[src/rtl/alu_flag_stage_pkg.sv]
// Shared constants for the ALU flag stage: default width, branch codes and
// the occupancy states of the two-entry output buffer.
package alu_flag_stage_pkg;

  localparam int DW_DEF = 16;

  localparam logic [2:0] BRCH_NONE = 3'b000;
  localparam logic [2:0] BRCH_SCO  = 3'b001;
  localparam logic [2:0] BRCH_BEQ  = 3'b010;
  localparam logic [2:0] BRCH_BGE  = 3'b011;
  localparam logic [2:0] BRCH_BLT  = 3'b100;
  localparam logic [2:0] BRCH_BNE  = 3'b101;
  localparam logic [2:0] BRCH_SLE  = 3'b110;

  typedef enum logic [1:0] {
    ST_EMPTY = 2'd0,
    ST_ONE   = 2'd1,
    ST_FULL  = 2'd2
  } state_e;

endpackage

[src/rtl/alu_flag_stage_if.sv]
// Handshake and data bundle between the ALU input side, the flag stage and
// the branch-condition consumer.
interface alu_flag_stage_if
  import alu_flag_stage_pkg::*;
#(
  parameter int DW = DW_DEF
);
  logic          in_valid;
  logic          in_ready;
  logic [DW-1:0] in_a;
  logic [DW-1:0] in_b;
  logic          in_sub;
  logic [2:0]    in_brchSig;
  logic          flush;
  logic          out_valid;
  logic          out_ready;
  logic [DW-1:0] out_result;
  logic          sf;
  logic          zf;
  logic          of;
  logic          cf;
  logic [2:0]    out_brchSig;

  modport slave (
    input  in_valid, in_a, in_b, in_sub, in_brchSig, flush, out_ready,
    output in_ready, out_valid, out_result, sf, zf, of, cf, out_brchSig
  );

  modport master (
    output in_valid, in_a, in_b, in_sub, in_brchSig, flush, out_ready,
    input  in_ready, out_valid, out_result, sf, zf, of, cf, out_brchSig
  );
endinterface

[src/rtl/alu_flag_calc.sv]
// Combinational adder/subtractor producing the result and the four
// condition flags (sign, zero, signed overflow, carry-out).
module alu_flag_calc #(
  parameter int DW = 16
) (
  input  logic [DW-1:0] a,
  input  logic [DW-1:0] b,
  input  logic          sub,
  output logic [DW-1:0] result,
  output logic          sf,
  output logic          zf,
  output logic          of,
  output logic          cf
);
  logic [DW-1:0] b_eff;
  logic [DW:0]   sum;

  // Subtraction is A + ~B + 1, so cf=1 means "no borrow".
  assign b_eff  = sub ? ~b : b;
  assign sum    = {1'b0, a} + {1'b0, b_eff} + {{DW{1'b0}}, sub};
  assign result = sum[DW-1:0];
  assign cf     = sum[DW];
  assign sf     = sum[DW-1];
  assign zf     = (sum[DW-1:0] == '0);
  assign of     = (a[DW-1] == b_eff[DW-1]) && (sum[DW-1] != a[DW-1]);
endmodule

[src/rtl/alu_flag_stage.sv]
// Registers ALU results and flags behind a main+skid buffer so the branch
// consumer can stall without the upstream ready depending on it combinationally.
module alu_flag_stage
  import alu_flag_stage_pkg::*;
#(
  parameter int DW = DW_DEF
) (
  input logic            clk,
  input logic            rst_n,
  alu_flag_stage_if.slave bus
);
  localparam int PW = DW + 7;

  logic [DW-1:0] calc_result;
  logic          calc_sf;
  logic          calc_zf;
  logic          calc_of;
  logic          calc_cf;
  logic [PW-1:0] calc_beat;

  state_e        state_reg;
  logic          in_ready_reg;
  logic [PW-1:0] main_beat_reg;
  logic [PW-1:0] skid_beat_reg;
  logic          main_valid;
  logic          accept;
  logic          transfer;

  alu_flag_calc #(.DW(DW)) u_calc (
    .a      (bus.in_a),
    .b      (bus.in_b),
    .sub    (bus.in_sub),
    .result (calc_result),
    .sf     (calc_sf),
    .zf     (calc_zf),
    .of     (calc_of),
    .cf     (calc_cf)
  );

  // Beat layout: {brchSig, sf, zf, of, cf, result}
  assign calc_beat  = {bus.in_brchSig, calc_sf, calc_zf, calc_of, calc_cf, calc_result};
  assign main_valid = (state_reg != ST_EMPTY);
  assign accept     = bus.in_valid && in_ready_reg;
  assign transfer   = main_valid && bus.out_ready;

  always_ff @(posedge clk or negedge rst_n) begin
    if (!rst_n) begin
      state_reg     <= ST_EMPTY;
      in_ready_reg  <= 1'b0;
      main_beat_reg <= '0;
      skid_beat_reg <= '0;
    end else if (bus.flush) begin
      state_reg    <= ST_EMPTY;
      in_ready_reg <= 1'b1;
    end else begin
      in_ready_reg <= 1'b1;
      case (state_reg)
        ST_EMPTY: begin
          if (accept) begin
            main_beat_reg <= calc_beat;
            state_reg     <= ST_ONE;
          end
        end
        ST_ONE: begin
          if (accept && transfer) begin
            main_beat_reg <= calc_beat;
          end else if (accept) begin
            skid_beat_reg <= calc_beat;
            state_reg     <= ST_FULL;
            in_ready_reg  <= 1'b0;
          end else if (transfer) begin
            state_reg <= ST_EMPTY;
          end
        end
        ST_FULL: begin
          // in_ready is low here, so only a drain can happen.
          if (transfer) begin
            main_beat_reg <= skid_beat_reg;
            state_reg     <= ST_ONE;
          end else begin
            in_ready_reg <= 1'b0;
          end
        end
        default: begin
          state_reg <= ST_EMPTY;
        end
      endcase
    end
  end

  assign bus.in_ready    = in_ready_reg;
  assign bus.out_valid   = main_valid;
  assign bus.out_result  = main_valid ? main_beat_reg[DW-1:0] : '0;
  assign bus.cf          = main_valid & main_beat_reg[DW];
  assign bus.of          = main_valid & main_beat_reg[DW+1];
  assign bus.zf          = main_valid & main_beat_reg[DW+2];
  assign bus.sf          = main_valid & main_beat_reg[DW+3];
  assign bus.out_brchSig = main_valid ? main_beat_reg[DW+6:DW+4] : 3'b000;
endmodule

[src/flat_wrapper.sv]
// flat-port wrapper written by rule: the top's interface ports become plain ports
module alu_flag_stage_flat import alu_flag_stage_pkg::*;
#(
  parameter int DW = DW_DEF
)
  (clk, rst_n, bus_in_valid, bus_in_a, bus_in_b, bus_in_sub, bus_in_brchSig, bus_flush, bus_out_ready, bus_in_ready, bus_out_valid, bus_out_result, bus_sf, bus_zf, bus_of, bus_cf, bus_out_brchSig);
  alu_flag_stage_if #(.DW(DW)) bus_i ();
  input logic clk;
  input logic rst_n;
  input wire logic [$bits(bus_i.in_valid)-1:0] bus_in_valid;
  input wire logic [$bits(bus_i.in_a)-1:0] bus_in_a;
  input wire logic [$bits(bus_i.in_b)-1:0] bus_in_b;
  input wire logic [$bits(bus_i.in_sub)-1:0] bus_in_sub;
  input wire logic [$bits(bus_i.in_brchSig)-1:0] bus_in_brchSig;
  input wire logic [$bits(bus_i.flush)-1:0] bus_flush;
  input wire logic [$bits(bus_i.out_ready)-1:0] bus_out_ready;
  output wire logic [$bits(bus_i.in_ready)-1:0] bus_in_ready;
  output wire logic [$bits(bus_i.out_valid)-1:0] bus_out_valid;
  output wire logic [$bits(bus_i.out_result)-1:0] bus_out_result;
  output wire logic [$bits(bus_i.sf)-1:0] bus_sf;
  output wire logic [$bits(bus_i.zf)-1:0] bus_zf;
  output wire logic [$bits(bus_i.of)-1:0] bus_of;
  output wire logic [$bits(bus_i.cf)-1:0] bus_cf;
  output wire logic [$bits(bus_i.out_brchSig)-1:0] bus_out_brchSig;
  assign bus_i.in_valid = bus_in_valid;
  assign bus_i.in_a = bus_in_a;
  assign bus_i.in_b = bus_in_b;
  assign bus_i.in_sub = bus_in_sub;
  assign bus_i.in_brchSig = bus_in_brchSig;
  assign bus_i.flush = bus_flush;
  assign bus_i.out_ready = bus_out_ready;
  assign bus_in_ready = bus_i.in_ready;
  assign bus_out_valid = bus_i.out_valid;
  assign bus_out_result = bus_i.out_result;
  assign bus_sf = bus_i.sf;
  assign bus_zf = bus_i.zf;
  assign bus_of = bus_i.of;
  assign bus_cf = bus_i.cf;
  assign bus_out_brchSig = bus_i.out_brchSig;
  alu_flag_stage #(.DW(DW)) u_core (.clk(clk), .rst_n(rst_n), .bus(bus_i));
endmodule
[config.mk]
export PLATFORM = asap7
export DESIGN_NAME = alu_flag_stage_flat
export DESIGN_NICKNAME = d
export VERILOG_FILES = /design/src/rtl/alu_flag_stage_pkg.sv /design/src/rtl/alu_flag_stage_if.sv /design/src/rtl/alu_flag_calc.sv /design/src/rtl/alu_flag_stage.sv /design/src/flat_wrapper.sv
export SDC_FILE = /design/constraint.sdc
export NUM_CORES = 1
export LEC_CHECK = 0
export ABC_AREA = 1
export BUFFER_PORTS_ARGS = -buffer_cell BUFx2_ASAP7_75t_R
export CORE_UTILIZATION = 45
export CORNER = TC
export CTS_CLUSTER_SIZE = 8
export DETAILED_ROUTE_END_ITERATION = 6
export PLACE_DENSITY = 0.67
export SLEW_MARGIN = 20
export SYNTH_ARGS = -nofsm -noshare
export SYNTH_HDL_FRONTEND = slang
export SYNTH_SLANG_ARGS = --single-unit
export TNS_END_PERCENT = 1
[constraint.sdc]
# times in ps, capacitances in fF
create_clock -name clk -period 536 [get_ports clk]
set_clock_uncertainty 10 [all_clocks]
set_input_delay 53.6 -clock clk [delete_from_list [all_inputs] [get_ports clk]]
set_output_delay 53.6 -clock clk [all_outputs]
set_load 5 [all_outputs]
Yosys cells after proc, flatten, opt, wreduce, memory -nomap -nowiden

Index checks and enable logic that the tools add are counted.

Register bits after elaboration: 49
Output and inout bits: 25
Word-level logic and storage cells: 54

Add/subtract/negate cells: 2
Equal/unequal tests: 11
Mux-type cells: 19
Bitwise gates (word level): 7
Reductions and logical operators: 11

Operators with widths:

| cell                 | number |
|---|---|
| $mux W23             | 3 |
| $pmux W23 S3         | 1 |
| $mux W16             | 2 |
| $add A16 B16 Y17     | 1 |
| $add A17 B1 Y17      | 1 |
| $logic_not A16 Y1    | 1 |
| $not A16 Y16         | 1 |
| $mux W2              | 6 |
| $reduce_and A4 Y1    | 2 |
| $ne A2 B1 Y1 const B | 3 |
| $ne A3 B2 Y1 const B | 2 |
| $pmux W2 S3          | 1 |
| $reduce_and A5 Y1    | 1 |
| $and A1 B1 Y1        | 4 |
| $logic_and A1 B1 Y1  | 4 |
| $mux W1              | 4 |
| $ne A4 B2 Y1 const B | 1 |
| $mux W3              | 1 |
| $ne A3 B3 Y1 const B | 1 |
| $reduce_bool A3 Y1   | 1 |
| $eq A2 B1 Y1 const B | 1 |
| $eq A2 B2 Y1 const B | 1 |
| $logic_not A2 Y1     | 1 |
| $not A1 Y1           | 2 |
| 4 further kinds      | 4 |

Longest topological paths before layout

Gate-level depths: netlist (run 1).

Depth in word-level cells: 8
Depth in mapped cells: 17
Mapped depth without buffers: 15

Hierarchy

A second synthesis (run 1) with hierarchy kept.

Cell total of the unflattened synthesis: 518
Area, all modules: 68.511 um^2

By module, submodules not included:

| module         | times used | cells an instance | area an instance (um^2) | sequential area each (um^2) |
|---|---|---|---|---|
| alu_flag_stage | 1          | 291               | 43.550                  | 18.575 |
| alu_flag_calc  | 1          | 227               | 24.961                  | 0.000 |

Least setup slack after synthesis (run 1)

Ideal clock, no wire load.

Path kind: input port to flip-flop
From: input bus_in_sub
To: register u_core.main_beat_reg[18]
Arrival time: 374.4 ps
Required time: 502.9 ps
Path slack: 128.5 ps
Cell stages on the path: 15
Buffers on the path: 2
Path through: BUFx6f BUFx12f INVx1 NAND2x1 NAND2x1 INVx1 FAx1 NOR3x2 NOR2x2 NOR2x1 AOI21x1 XOR2x2 NOR3x2 AOI21x1 OAI21x1

Longest elaborated chain between the ends: 6
Elaborated cells between the ends (all ways): 7
Those cells by class: add/sub (2); mux (4); reduce/logical (1)

Ends and longest elaborated chain:

| what                               | line                                       | text |
|---|---|---|
| start, declared                    | flat_wrapper.sv:13                         | `input wire logic [$bits(bus_i.in_sub)-1:0] bus_in_sub;` |
| $mux W16                           | alu_flag_calc.sv:19                        | `assign b_eff = sub ? ~b : b;` |
| $add A16 B16 Y17                   | alu_flag_calc.sv:20                        | `assign sum = {1'b0, a} + {1'b0, b_eff} + {{DW{1'b0}}, sub};` |
| $add A17 B1 Y17 (*)                | alu_flag_calc.sv:20                        |  |
| $logic_not A16 Y1 (*)              | alu_flag_calc.sv:24                        | `assign zf = (sum[DW-1:0] == '0);` |
| $mux W23, on equally long branches | alu_flag_stage.sv:65, alu_flag_stage.sv:59 |  |
| $pmux W23 S3 (*)                   | alu_flag_stage.sv:57                       | `case (state_reg)` |
| end signal, assigned               | alu_flag_stage.sv:60                       | `main_beat_reg <= calc_beat;` |
| end signal, assigned               | alu_flag_stage.sv:66                       | `main_beat_reg <= calc_beat;` |
| end signal, assigned               | alu_flag_stage.sv:78                       | `main_beat_reg <= skid_beat_reg;` |
| end, declared                      | alu_flag_stage.sv:23                       | `logic [PW-1:0] main_beat_reg;` |

Every way passes the cells marked *; elsewhere a longest branch is shown, timed or not. The select of a mux whose other input is x is not followed.
A chain may end at the register's enable or synchronous reset.

Worst setup path after layout (run 1)

From: register u_core.state_reg[1]
To: register u_core.main_beat_reg[10]

Longest elaborated chain between the ends: 5
Elaborated cells between the ends (all ways): 12
Those cells by class: eq/ne (5); mux (1); reduce/logical (6)

Ends and longest elaborated chain:

| what                               | line                 | text |
|---|---|---|
| start, declared                    | alu_flag_stage.sv:21 | `state_e state_reg;` |
| start signal, assigned             | alu_flag_stage.sv:48 | `state_reg <= ST_EMPTY;` |
| start signal, assigned             | alu_flag_stage.sv:53 | `state_reg <= ST_EMPTY;` |
| start signal, assigned             | alu_flag_stage.sv:61 | `state_reg <= ST_ONE;` |
| $reduce_bool A2 Y1                 | alu_flag_stage.sv:42 | `assign main_valid = (state_reg != ST_EMPTY);` |
| $logic_and A1 B1 Y1                | alu_flag_stage.sv:44 | `assign transfer = main_valid && bus.out_ready;` |
| $logic_and A1 B1 Y1                | alu_flag_stage.sv:65 | `if (accept && transfer) begin` |
| $ne A2 B1 Y1 (no source line)      | n/a                  |  |
| $reduce_and A5 Y1 (no source line) | n/a                  |  |

Parallel ways exist; a longest one is shown, timed or not.

==> results of run 1 <==
[through the flow]
stage	total power [uW]	cell area, um2
6_report	518	67.5
5_1_grt	538	67.5
4_1_cts	521	67.5
3_5_place_dp	462	66.7
3_3_place_gp	459	66.7
2_1_floorplan	421	60.8
[routing by layer]
layer	up-vias	GRT usage, %	routed length (um)
M7	-	0	0
M5	0	2.27	35
M3	159	14.8	509
M6	0	0	0
M2	2134	16.8	424
M1	1597	-	-
M4	30	1.66	67
[path summary, 6_finish.rpt]
| check | cells after the start | end | from | slack [ps] |
|---|---|---|---|---|
| max | 8 | u_core.main_beat_reg[10] | u_core.state_reg[1] | 143 |
| min | 2 | u_core.skid_beat_reg[22] | bus_in_brchSig[2] | 5 |
| max reg2reg | 8 | u_core.main_beat_reg[10] | u_core.state_reg[1] | 143 |
| min reg2reg | 1 | u_core.main_beat_reg[2] | u_core.main_beat_reg[2] | 47 |
| max in group asynchronous | 1 | u_core.skid_beat_reg[13] | rst_n | 450 |
| min in group asynchronous | 1 | u_core.main_beat_reg[21] | rst_n | 20 |
[report_power, final]
| group | total, uW | switching, uW | internal (uW) |
|---|---|---|---|
| combinational | 259 | 146 | 112 |
| sequential | 199 | 34.7 | 164 |
| clock | 60.7 | 32.3 | 28.4 |
| total | 518 | 213 | 304 |
[area by class of cell]
class / count / area share (%)
tie: 47 / 3.04
sequential: 47 / 26.4
multi-input combinational: 346 / 55.8
tap: 84 / 3.63
inverter: 38 / 2.50
timing repair buffer: 68 / 7.40
clock buffer: 8 / 1.27
[synth_stat cells (2+ instances only)]
cell         instances
OA21x2               9
OAI22x1              5
AND2x2              25
NOR2x2               3
BUFx2               13
BUFx4f               2
DFFASRHQNx1         47
AOI21x1             29
XOR2x1               2
AO21x1              54
INVx1               36
NOR3x2               2
OAI21x1             38
OR3x1                3
NAND2x2              3
NAND3x1              6
NOR2x1              76
XNOR2x2             11
AND3x1               2
INVx2                2
NAND2x1             38
XOR2x2              35
[worst reg2reg max path, stage by stage, from the launching register on]
cell and delay (ps):
DFFASRHQNx1 84, AND2x2 80, INVx1 26, AO21x1 29, NOR2x1 15, INVx1 53, AO21x1 41, AO21x1 28
OAI21x1 10
[kinds of logic (layout without fill, tap and decap cells)]
| group | after synthesis | after routing | synth area share (%) |
|---|---|---|---|
| AND/OR/NAND/NOR | 160 | 160 | 26.0 |
| AO/OA/AOI/OAI | 136 | 136 | 24.3 |
| buffers and inverters | 55 | 114 | 5.58 |
| XOR/XNOR | 49 | 49 | 13.4 |
| flip-flops | 47 | 47 | 30.3 |
| adder cells (fa/ha/maj) | 1 | 1 | 0.347 |
| other | 1 | 47 | 0.0744 |
==> reports/results.ini, run 1 <==
[status]
status=complete, no violations

[detailed_routing]
vias=3920
drt_iter0_markers=38
drc=0
via_per_inst=6.14
final_antenna_net_count=0
routedWlPerCell_um=1.63
wl_mm=1.04
first_pass_iters=3

[layout]
layout_common_cells=NOR2x1 (76), BUFx2 (67), AO21x1 (54), DFFASRHQNx1 (47), TIEHIx1 (47)
final_common_cell=NOR2x1
final_util_pct=52.3
fill_cells=709
drive_above_1_share_pct=30.3
multi_input_area_um2=37.7
layout.cells.non_filler=638
antenna_cells=0
nets=595
ff_latch_area_um2=17.8
area_delta_synth_final_pct=14.8

[synthesis]
async_flop_share_pct=100
syn_area_per_cell_um2=0.131
synth_cells=449
post-synth-top-area-cell=DFFASRHQNx1
synth_area_um2=58.8
yosys_most_used_dff=DFFASRHQNx1
yosys-top-cells-area=DFFASRHQNx1 (30%), NOR2x1 (11%), XOR2x2 (9.5%), AO21x1 (8.0%), OAI21x1 (7.5%)
synthDistinctLibCells=30
ys_warn_count=1
synth_top_area_share_pct=30.3
ys_seq_elements=47
synth-seq-area-share_pct=30.3

[sta]
rsz0062_at_grt=no
post-route-period-util_pct=73.3
hold_viol_final=0
fin_setup_tns_ps=0
setup_viol=0
max_slew_margin_pct=33.0
max_freq_mhz=2540
holdWs_ps=4.81
tightest_slew_ps=214
final.setup.worst_slack_ps=143
slew_viol_final=0
fin_crit_ps=393

[floorplanning]
core_um2=129
ios=66
die_width_um=13.4
num_rows=42
die-area_um2=180
start_util_pct=45.5
die_y_um=13.4

[power]
p_leak_uw=0.0436
powerDensity_nw_per_um2=7670
ir_drop_mv=2.19

[critical_path]
cp-end-kind=flip-flop
critical_path_class=reg -> reg
worst_setup_path_start_kind=flip-flop
path_max_fanout=23
crit_required_ps=565
cp_slowest_cell=DFFASRHQNx1
crit_chain=AND2x2 > INVx1 > AO21x1 > NOR2x1 > INVx1 > AO21x1 > AO21x1 > OAI21x1
critPathBufInv=2
crit_family=compound AO/OA/AOI/OAI gates
worstPathArrival_ps=423
crit_top_cell=AO21x1
critPathMaxStageDelay_ps=84

[run]
cap_violations=0

[clock_network]
cts_resized=0
clk_pin_slew_ps=26
cts_buffers=5
cts.sinks=47
cts-root-buf=BUFx4
htree_levels=2
cts_tree=done
clk_latency_ps=57
hold_buffers=0
clock_path_buffers=2
post-cts-setup-buffer-count=0

[global_routing]
grt_overflow=0
grt_max_degree=48
grt_usage_pct=7.29
grt_pass1_wl_mm=1.74
grt_pass1_vias=3821

[placement]
dp_hpwl_um=834
port_buffers=65
pre_cts_slack_ps=87.1
placedCellCount=630
globalplace.congestion=0.546

[hold_path]
hold_class=in -> reg

No activity file was read; power rests on OpenSTA's default activity.
==> run 2: changes to the inputs <==
--- a/config.mk
+++ b/config.mk
@@ -11,7 +11,7 @@
 export CORNER = TC
 export CTS_CLUSTER_SIZE = 8
 export DETAILED_ROUTE_END_ITERATION = 6
-export PLACE_DENSITY = 0.67
+export PLACE_DENSITY = 0.69
 export SLEW_MARGIN = 20
 export SYNTH_ARGS = -nofsm -noshare
 export SYNTH_HDL_FRONTEND = slang
==> constraint.sdc (replaced) <==
# times in ps, capacitances in fF
create_clock -name clk -period 335 [get_ports clk]
set_clock_uncertainty 10 [all_clocks]
set_input_delay 33.5 -clock clk [delete_from_list [all_inputs] [get_ports clk]]
set_output_delay 33.5 -clock clk [all_outputs]
set_load 5 [all_outputs]
==> run 2 against run 1 <==
  * Clock-buffer cell count is the same
  * Via count grew 7.5%
  * Global-route usage grew 0.33 points
  * Hold slack lost 2.3 ps
  * Sequential share of layout area shrank 2.2 points
  * Power grew 70%
  * Sequential cell count is the same
  * First-iteration DRC count shrank 5.3%
  * Final area grew 8.9%
  * Clock power grew 64%
  * Die area is the same
  * Highest routed layer unchanged
==> reports/results.ini, run 2 (synthesized netlist as in run 1, its figures left out) <==
[status]
status=complete, no violations

[layout]
final_common_cell=NOR2x1
fill_cells=744  ; +4.9%
layout.cells.non_filler=703  ; +10%
area_delta_synth_final_pct=25.1
drive_above_1_share_pct=37.8  ; +7.5 points
antenna_cells=0  ; unchanged
nets=660  ; +11%
layout_common_cells=NOR2x1 (76), BUFx2 (70), BUFx3 (59), AO21x1 (54)

[power]
p_leak_uw=0.0516  ; +18%
powerDensity_nw_per_um2=12000  ; +56%
ir_drop_mv=3.57  ; +63%
power_uw=882  ; +70%

[critical_path]
r2r-start=u_core.state_reg[0]
startpoint=bus_in_sub
crit_chain=BUFx2 > BUFx6f > XOR2x2 > XNOR2x2 > INVx1 > NAND2x1 > NOR2x1 > AOI21x1 > INVx1 > OAI21x1 > NAND2x1 > NAND3x1 > NOR2x2 > AOI21x1 > OAI21x1
crit_required_ps=364  ; -201 ps
worst_setup_path_start_kind=primary input
path_depth=15  ; +7
crit_family=simple AND/OR/NAND/NOR gates
rr_worst_depth=9  ; +1
cp_slowest_cell=XNOR2x2
crit_end=u_core.main_beat_reg[18]
worstPathArrival_ps=344  ; -78 ps
critPathBufInv=4  ; +2
critical_path_class=in -> reg
critPathMaxStageDelay_ps=39  ; -45 ps
worstReg2RegEnd=u_core.main_beat_reg[16]
cp-end-kind=flip-flop
reg2reg_slack_ps=20  ; -123 ps
path_max_fanout=10  ; -57%

[sta]
fin_crit_ps=315
slew_viol_final=0  ; unchanged
hold_viol_final=0  ; unchanged
setup_viol=0  ; unchanged
final.setup.worst_slack_ps=19.7  ; -123 ps
max_slew_margin_pct=33.9  ; +0.89 points
fin_setup_tns_ps=0  ; unchanged
tightest_slew_ps=211  ; -2.83 ps
rsz0062_at_grt=no
post-route-period-util_pct=94.1
max_freq_mhz=3170

[detailed_routing]
final_antenna_net_count=0  ; unchanged
first_pass_iters=3  ; unchanged
via_per_inst=5.99  ; -2.5%
drt_iter0_markers=36  ; -5.3%
vias=4213  ; +7.5%
drc=0  ; unchanged
routedWlPerCell_um=1.49  ; -8.5%
wl_mm=1.05  ; +0.87%

[clock_network]
clock_path_buffers=2  ; unchanged
hold_buffers=3  ; +3
clk_pin_slew_ps=24  ; -2 ps
post-cts-setup-buffer-count=0  ; unchanged
htree_levels=2  ; unchanged
clk_latency_ps=57  ; about the same
cts_buffers=5  ; unchanged
cts.sinks=47  ; unchanged
cts_resized=0  ; unchanged
cts_tree=done
cts-root-buf=BUFx4

[placement]
placedCellCount=691  ; +9.7%
dp_hpwl_um=867  ; +4.0%
globalplace.congestion=0.529  ; -3.2%
pre_cts_slack_ps=-47.0  ; -134 ps
port_buffers=65  ; unchanged

[global_routing]
grt_overflow=0  ; unchanged
grt_pass1_vias=4289  ; +12%
grt_usage_pct=7.62  ; +0.33 points
grt_pass1_wl_mm=1.85  ; +6.3%
grt_max_degree=48  ; unchanged

[floorplanning]
die-area_um2=180  ; unchanged
die_width_um=13.4  ; unchanged
num_rows=42  ; unchanged
die_y_um=13.4  ; unchanged
start_util_pct=45.5  ; unchanged
core_um2=129  ; unchanged
ios=66  ; unchanged

[run]
cap_violations=0  ; unchanged

[hold_path]
hold_class=in -> async

run 2: worst min-delay path by stage:
stage / depth (start not counted) / slack (ps) / to
6_report: 1 / 2 / u_core.state_reg[0]
5_1_grt: 3 / 0.4 / u_core.skid_beat_reg[22]
4_1_cts: 3 / 1 / u_core.skid_beat_reg[21]
3_5_place_dp: 1 / 49 / u_core.main_beat_reg[2]
3_3_place_gp: 1 / 48 / u_core.main_beat_reg[2]
2_1_floorplan: 0 / 2 / u_core.bus.in_ready
run 2: per-stage QoR:
step	utilization (%)	cell area, um2	hold WS (ps)
final	56.9	73.6	2.49
after global routing	56.9	73.6	0.416
after CTS	56.9	73.5	1.23
after detailed placement	56.0	72.3	48.7
after global placement	56.0	72.3	48.5
after floorplan	-	61.0	2.34
run 2: power by group:
| group | switching [uW] | leakage, uW | internal (uW) |
|---|---|---|---|
| Combinational | 243 | 0.0422 | 221 |
| Sequential | 55.4 | 0.00821 | 262 |
| Clock | 49.8 | 0.00114 | 49.9 |
run 2: routing by layer:
layer | wire [um] | track usage, %
M4 | 79 | 1.97
M5 | 34 | 2.25
M7 | 0 | 0
M3 | 546 | 16.5
M6 | 0 | 0
M2 | 385 | 16.2
run 2: cell type report:
type	instances	area (um2)	area share (%)
timing repair buffer	133	10.9	14.8
clock buffer	8	0.933	1.27
sequential	47	17.8	24.2
inverter	38	1.72	2.34
multi-input combinational	346	37.7	51.2
tap	84	2.45	3.33
tie	47	2.06	2.79
==> run 3: changes to the inputs <==
--- a/config.mk
+++ b/config.mk
@@ -11,7 +11,7 @@
 export CORNER = TC
 export CTS_CLUSTER_SIZE = 8
 export DETAILED_ROUTE_END_ITERATION = 6
-export PLACE_DENSITY = 0.69
+export PLACE_DENSITY = 0.67
 export SLEW_MARGIN = 20
 export SYNTH_ARGS = -nofsm -noshare
 export SYNTH_HDL_FRONTEND = slang
==> constraint.sdc (replaced) <==
# times in ps, capacitances in fF
create_clock -name clk -period 310 [get_ports clk]
set_clock_uncertainty 10 [all_clocks]
set_input_delay 31 -clock clk [delete_from_list [all_inputs] [get_ports clk]]
set_output_delay 31 -clock clk [all_outputs]
set_load 5 [all_outputs]
==> run 3 against run 2 <==
  * Register-to-register slack worse by 12 ps
  * Sequential share of layout area is 0.31 points lower
  * Combinational power is 9.3% higher
  * Clock power is 9% higher
  * Global-route usage is 0.070 points higher
  * Die area stayed put
  * Critical path depth is 8 lower
  * Via count is 0.97% higher
  * Wire length is 1.7% higher
  * Power is 9.0% higher
  * Critical endpoint is now u_core.skid_beat_reg[5]
  * Largest power group unchanged
==> reports/results.ini, run 3 (synthesized netlist as in run 1, its figures left out) <==
[status]
status=complete, no violations

[floorplanning]
ios=66  ; unchanged
die-area_um2=180  ; unchanged
die_width_um=13.4  ; unchanged
die_y_um=13.4  ; unchanged
num_rows=42  ; unchanged
start_util_pct=45.5  ; unchanged
core_um2=129  ; unchanged

[power]
powerDensity_nw_per_um2=12900  ; +7.5%
p_leak_uw=0.0533  ; +3.4%
power_uw=960  ; +9.0%
ir_drop_mv=3.92  ; +9.8%

[clock_network]
clock_path_buffers=2  ; unchanged
cts_tree=done
cts_buffers=5  ; unchanged
htree_levels=2  ; unchanged
clk_latency_ps=57  ; about the same
cts.sinks=47  ; unchanged
clk_pin_slew_ps=25  ; about the same
cts-root-buf=BUFx4

[run]
cap_violations=0  ; unchanged

[sta]
max_slew_margin_pct=34.2  ; +0.30 points
hold_viol_final=0  ; unchanged
rsz0062_at_grt=no
slew_viol_final=0  ; unchanged
max_freq_mhz=3310
tightest_slew_ps=210  ; -0.969 ps
final.setup.worst_slack_ps=8.27  ; -11.4 ps
post-route-period-util_pct=97.3
fin_crit_ps=302
setup_viol=0  ; unchanged

[layout]
antenna_cells=0  ; unchanged
ff_latch_area_um2=17.8  ; unchanged
layout_common_cells=NOR2x1 (76), BUFx2 (71), BUFx3 (58), AO21x1 (54)
nets=667  ; +1.1%
multi_input_area_um2=37.7  ; unchanged
fill_cells=731  ; -1.7%
area_delta_synth_final_pct=26.7
final_common_cell=NOR2x1
final_util_pct=57.7  ; +0.74 points
drive_above_1_share_pct=38.7  ; +0.86 points
layout.cells.non_filler=710  ; +1.0%

[placement]
globalplace.congestion=0.526  ; -0.45%
placedCellCount=696  ; +0.72%
port_buffers=65  ; unchanged
dp_hpwl_um=881  ; +1.6%
pre_cts_slack_ps=-68.8  ; -21.8 ps

[global_routing]
grt_overflow=0  ; unchanged
grt_pass1_wl_mm=1.85  ; +0.38%
grt_pass1_vias=4216  ; -1.7%
grt_max_degree=48  ; unchanged
grt_usage_pct=7.69  ; +0.070 points

[detailed_routing]
via_per_inst=5.99  ; about the same
first_pass_iters=4  ; +1
final_antenna_net_count=0  ; unchanged
drt_iter0_markers=82  ; +130%
wl_mm=1.06  ; +1.7%
routedWlPerCell_um=1.50  ; +0.72%
vias=4254  ; +0.97%
drc=0  ; unchanged

[critical_path]
path_max_fanout=13  ; +3
worst_setup_path_start_kind=flip-flop
crit_required_ps=340  ; -24 ps
critical_path_class=reg -> reg
cp-end-kind=flip-flop
worstPathArrival_ps=332  ; -13 ps

[hold_path]
hold_class=in -> async

run 3: path summary, 6_finish.rpt:
check | startpoint | end | slack, ps | depth (start not counted)
max | u_core.state_reg[0] | u_core.skid_beat_reg[5] | 8 | 7
min | rst_n | u_core.main_beat_reg[21] | 0.1 | 1
max reg2reg | u_core.state_reg[0] | u_core.skid_beat_reg[5] | 8 | 7
min reg2reg | u_core.main_beat_reg[9] | u_core.main_beat_reg[9] | 48 | 1
max in group asynchronous | rst_n | u_core.main_beat_reg[19] | 245 | 1
min in group clk | bus_out_ready | u_core.state_reg[1] | 3 | 4
run 3: report_power, final:
part	leakage, uW	internal, uW	switching, uW
Combinational	0.0440	243	264
Sequential	0.00821	284	60.9
Clock	0.00114	53.9	55.0
run 3: layout make-up:
type / instances / share of cell area, %
well taps: 84 / 3.29
repair buffers: 140 / 15.9
flip-flops and latches: 47 / 23.9
clock buffers: 8 / 1.25
tie cells: 47 / 2.76
multi-input cells: 346 / 50.5
inverters: 38 / 2.33
run 3: what timing repair did:
action | CTS | global route
hold buffers | 6 | 0
gates resized for setup | 1 | 4
endpoints found under the hold margin | 3 | 0
setup buffers | 0 | 0
endpoints found under the setup margin | 2 | 9
gates cloned | 0 | 0
run 3: metal layers:
metal	routed length [um]	up-vias	track usage, %	share of wire (%)
M1	-	1741	-	-
M2	407	2278	16.8	38
M3	540	203	16.4	51
M4	82	32	1.78	7.7
M5	34	0	2.23	3.2
M6	0	0	0	0
M7	0	-	0	0
run 3: worst max-delay path: stages, from the launching register on:
cell         delay [ps]
DFFASRHQNx1          69
INVx1                21
BUFx3                22
AND3x1               28
AND3x1               32
INVx1                47
AND2x2               40
AOI21x1              12
run 3: per-stage QoR:
stage / cell area, um2 / TNS [ps] / hold slack (ps)
floorplan: 61.0 / -980 / -0.163
global placement: 73.1 / -1123 / 47.5
detailed placement: 73.1 / -1230 / 47.7
CTS: 74.5 / 0 / 1.19
global route: 74.5 / 0 / 0.975
finish: 74.5 / 0 / 0.144
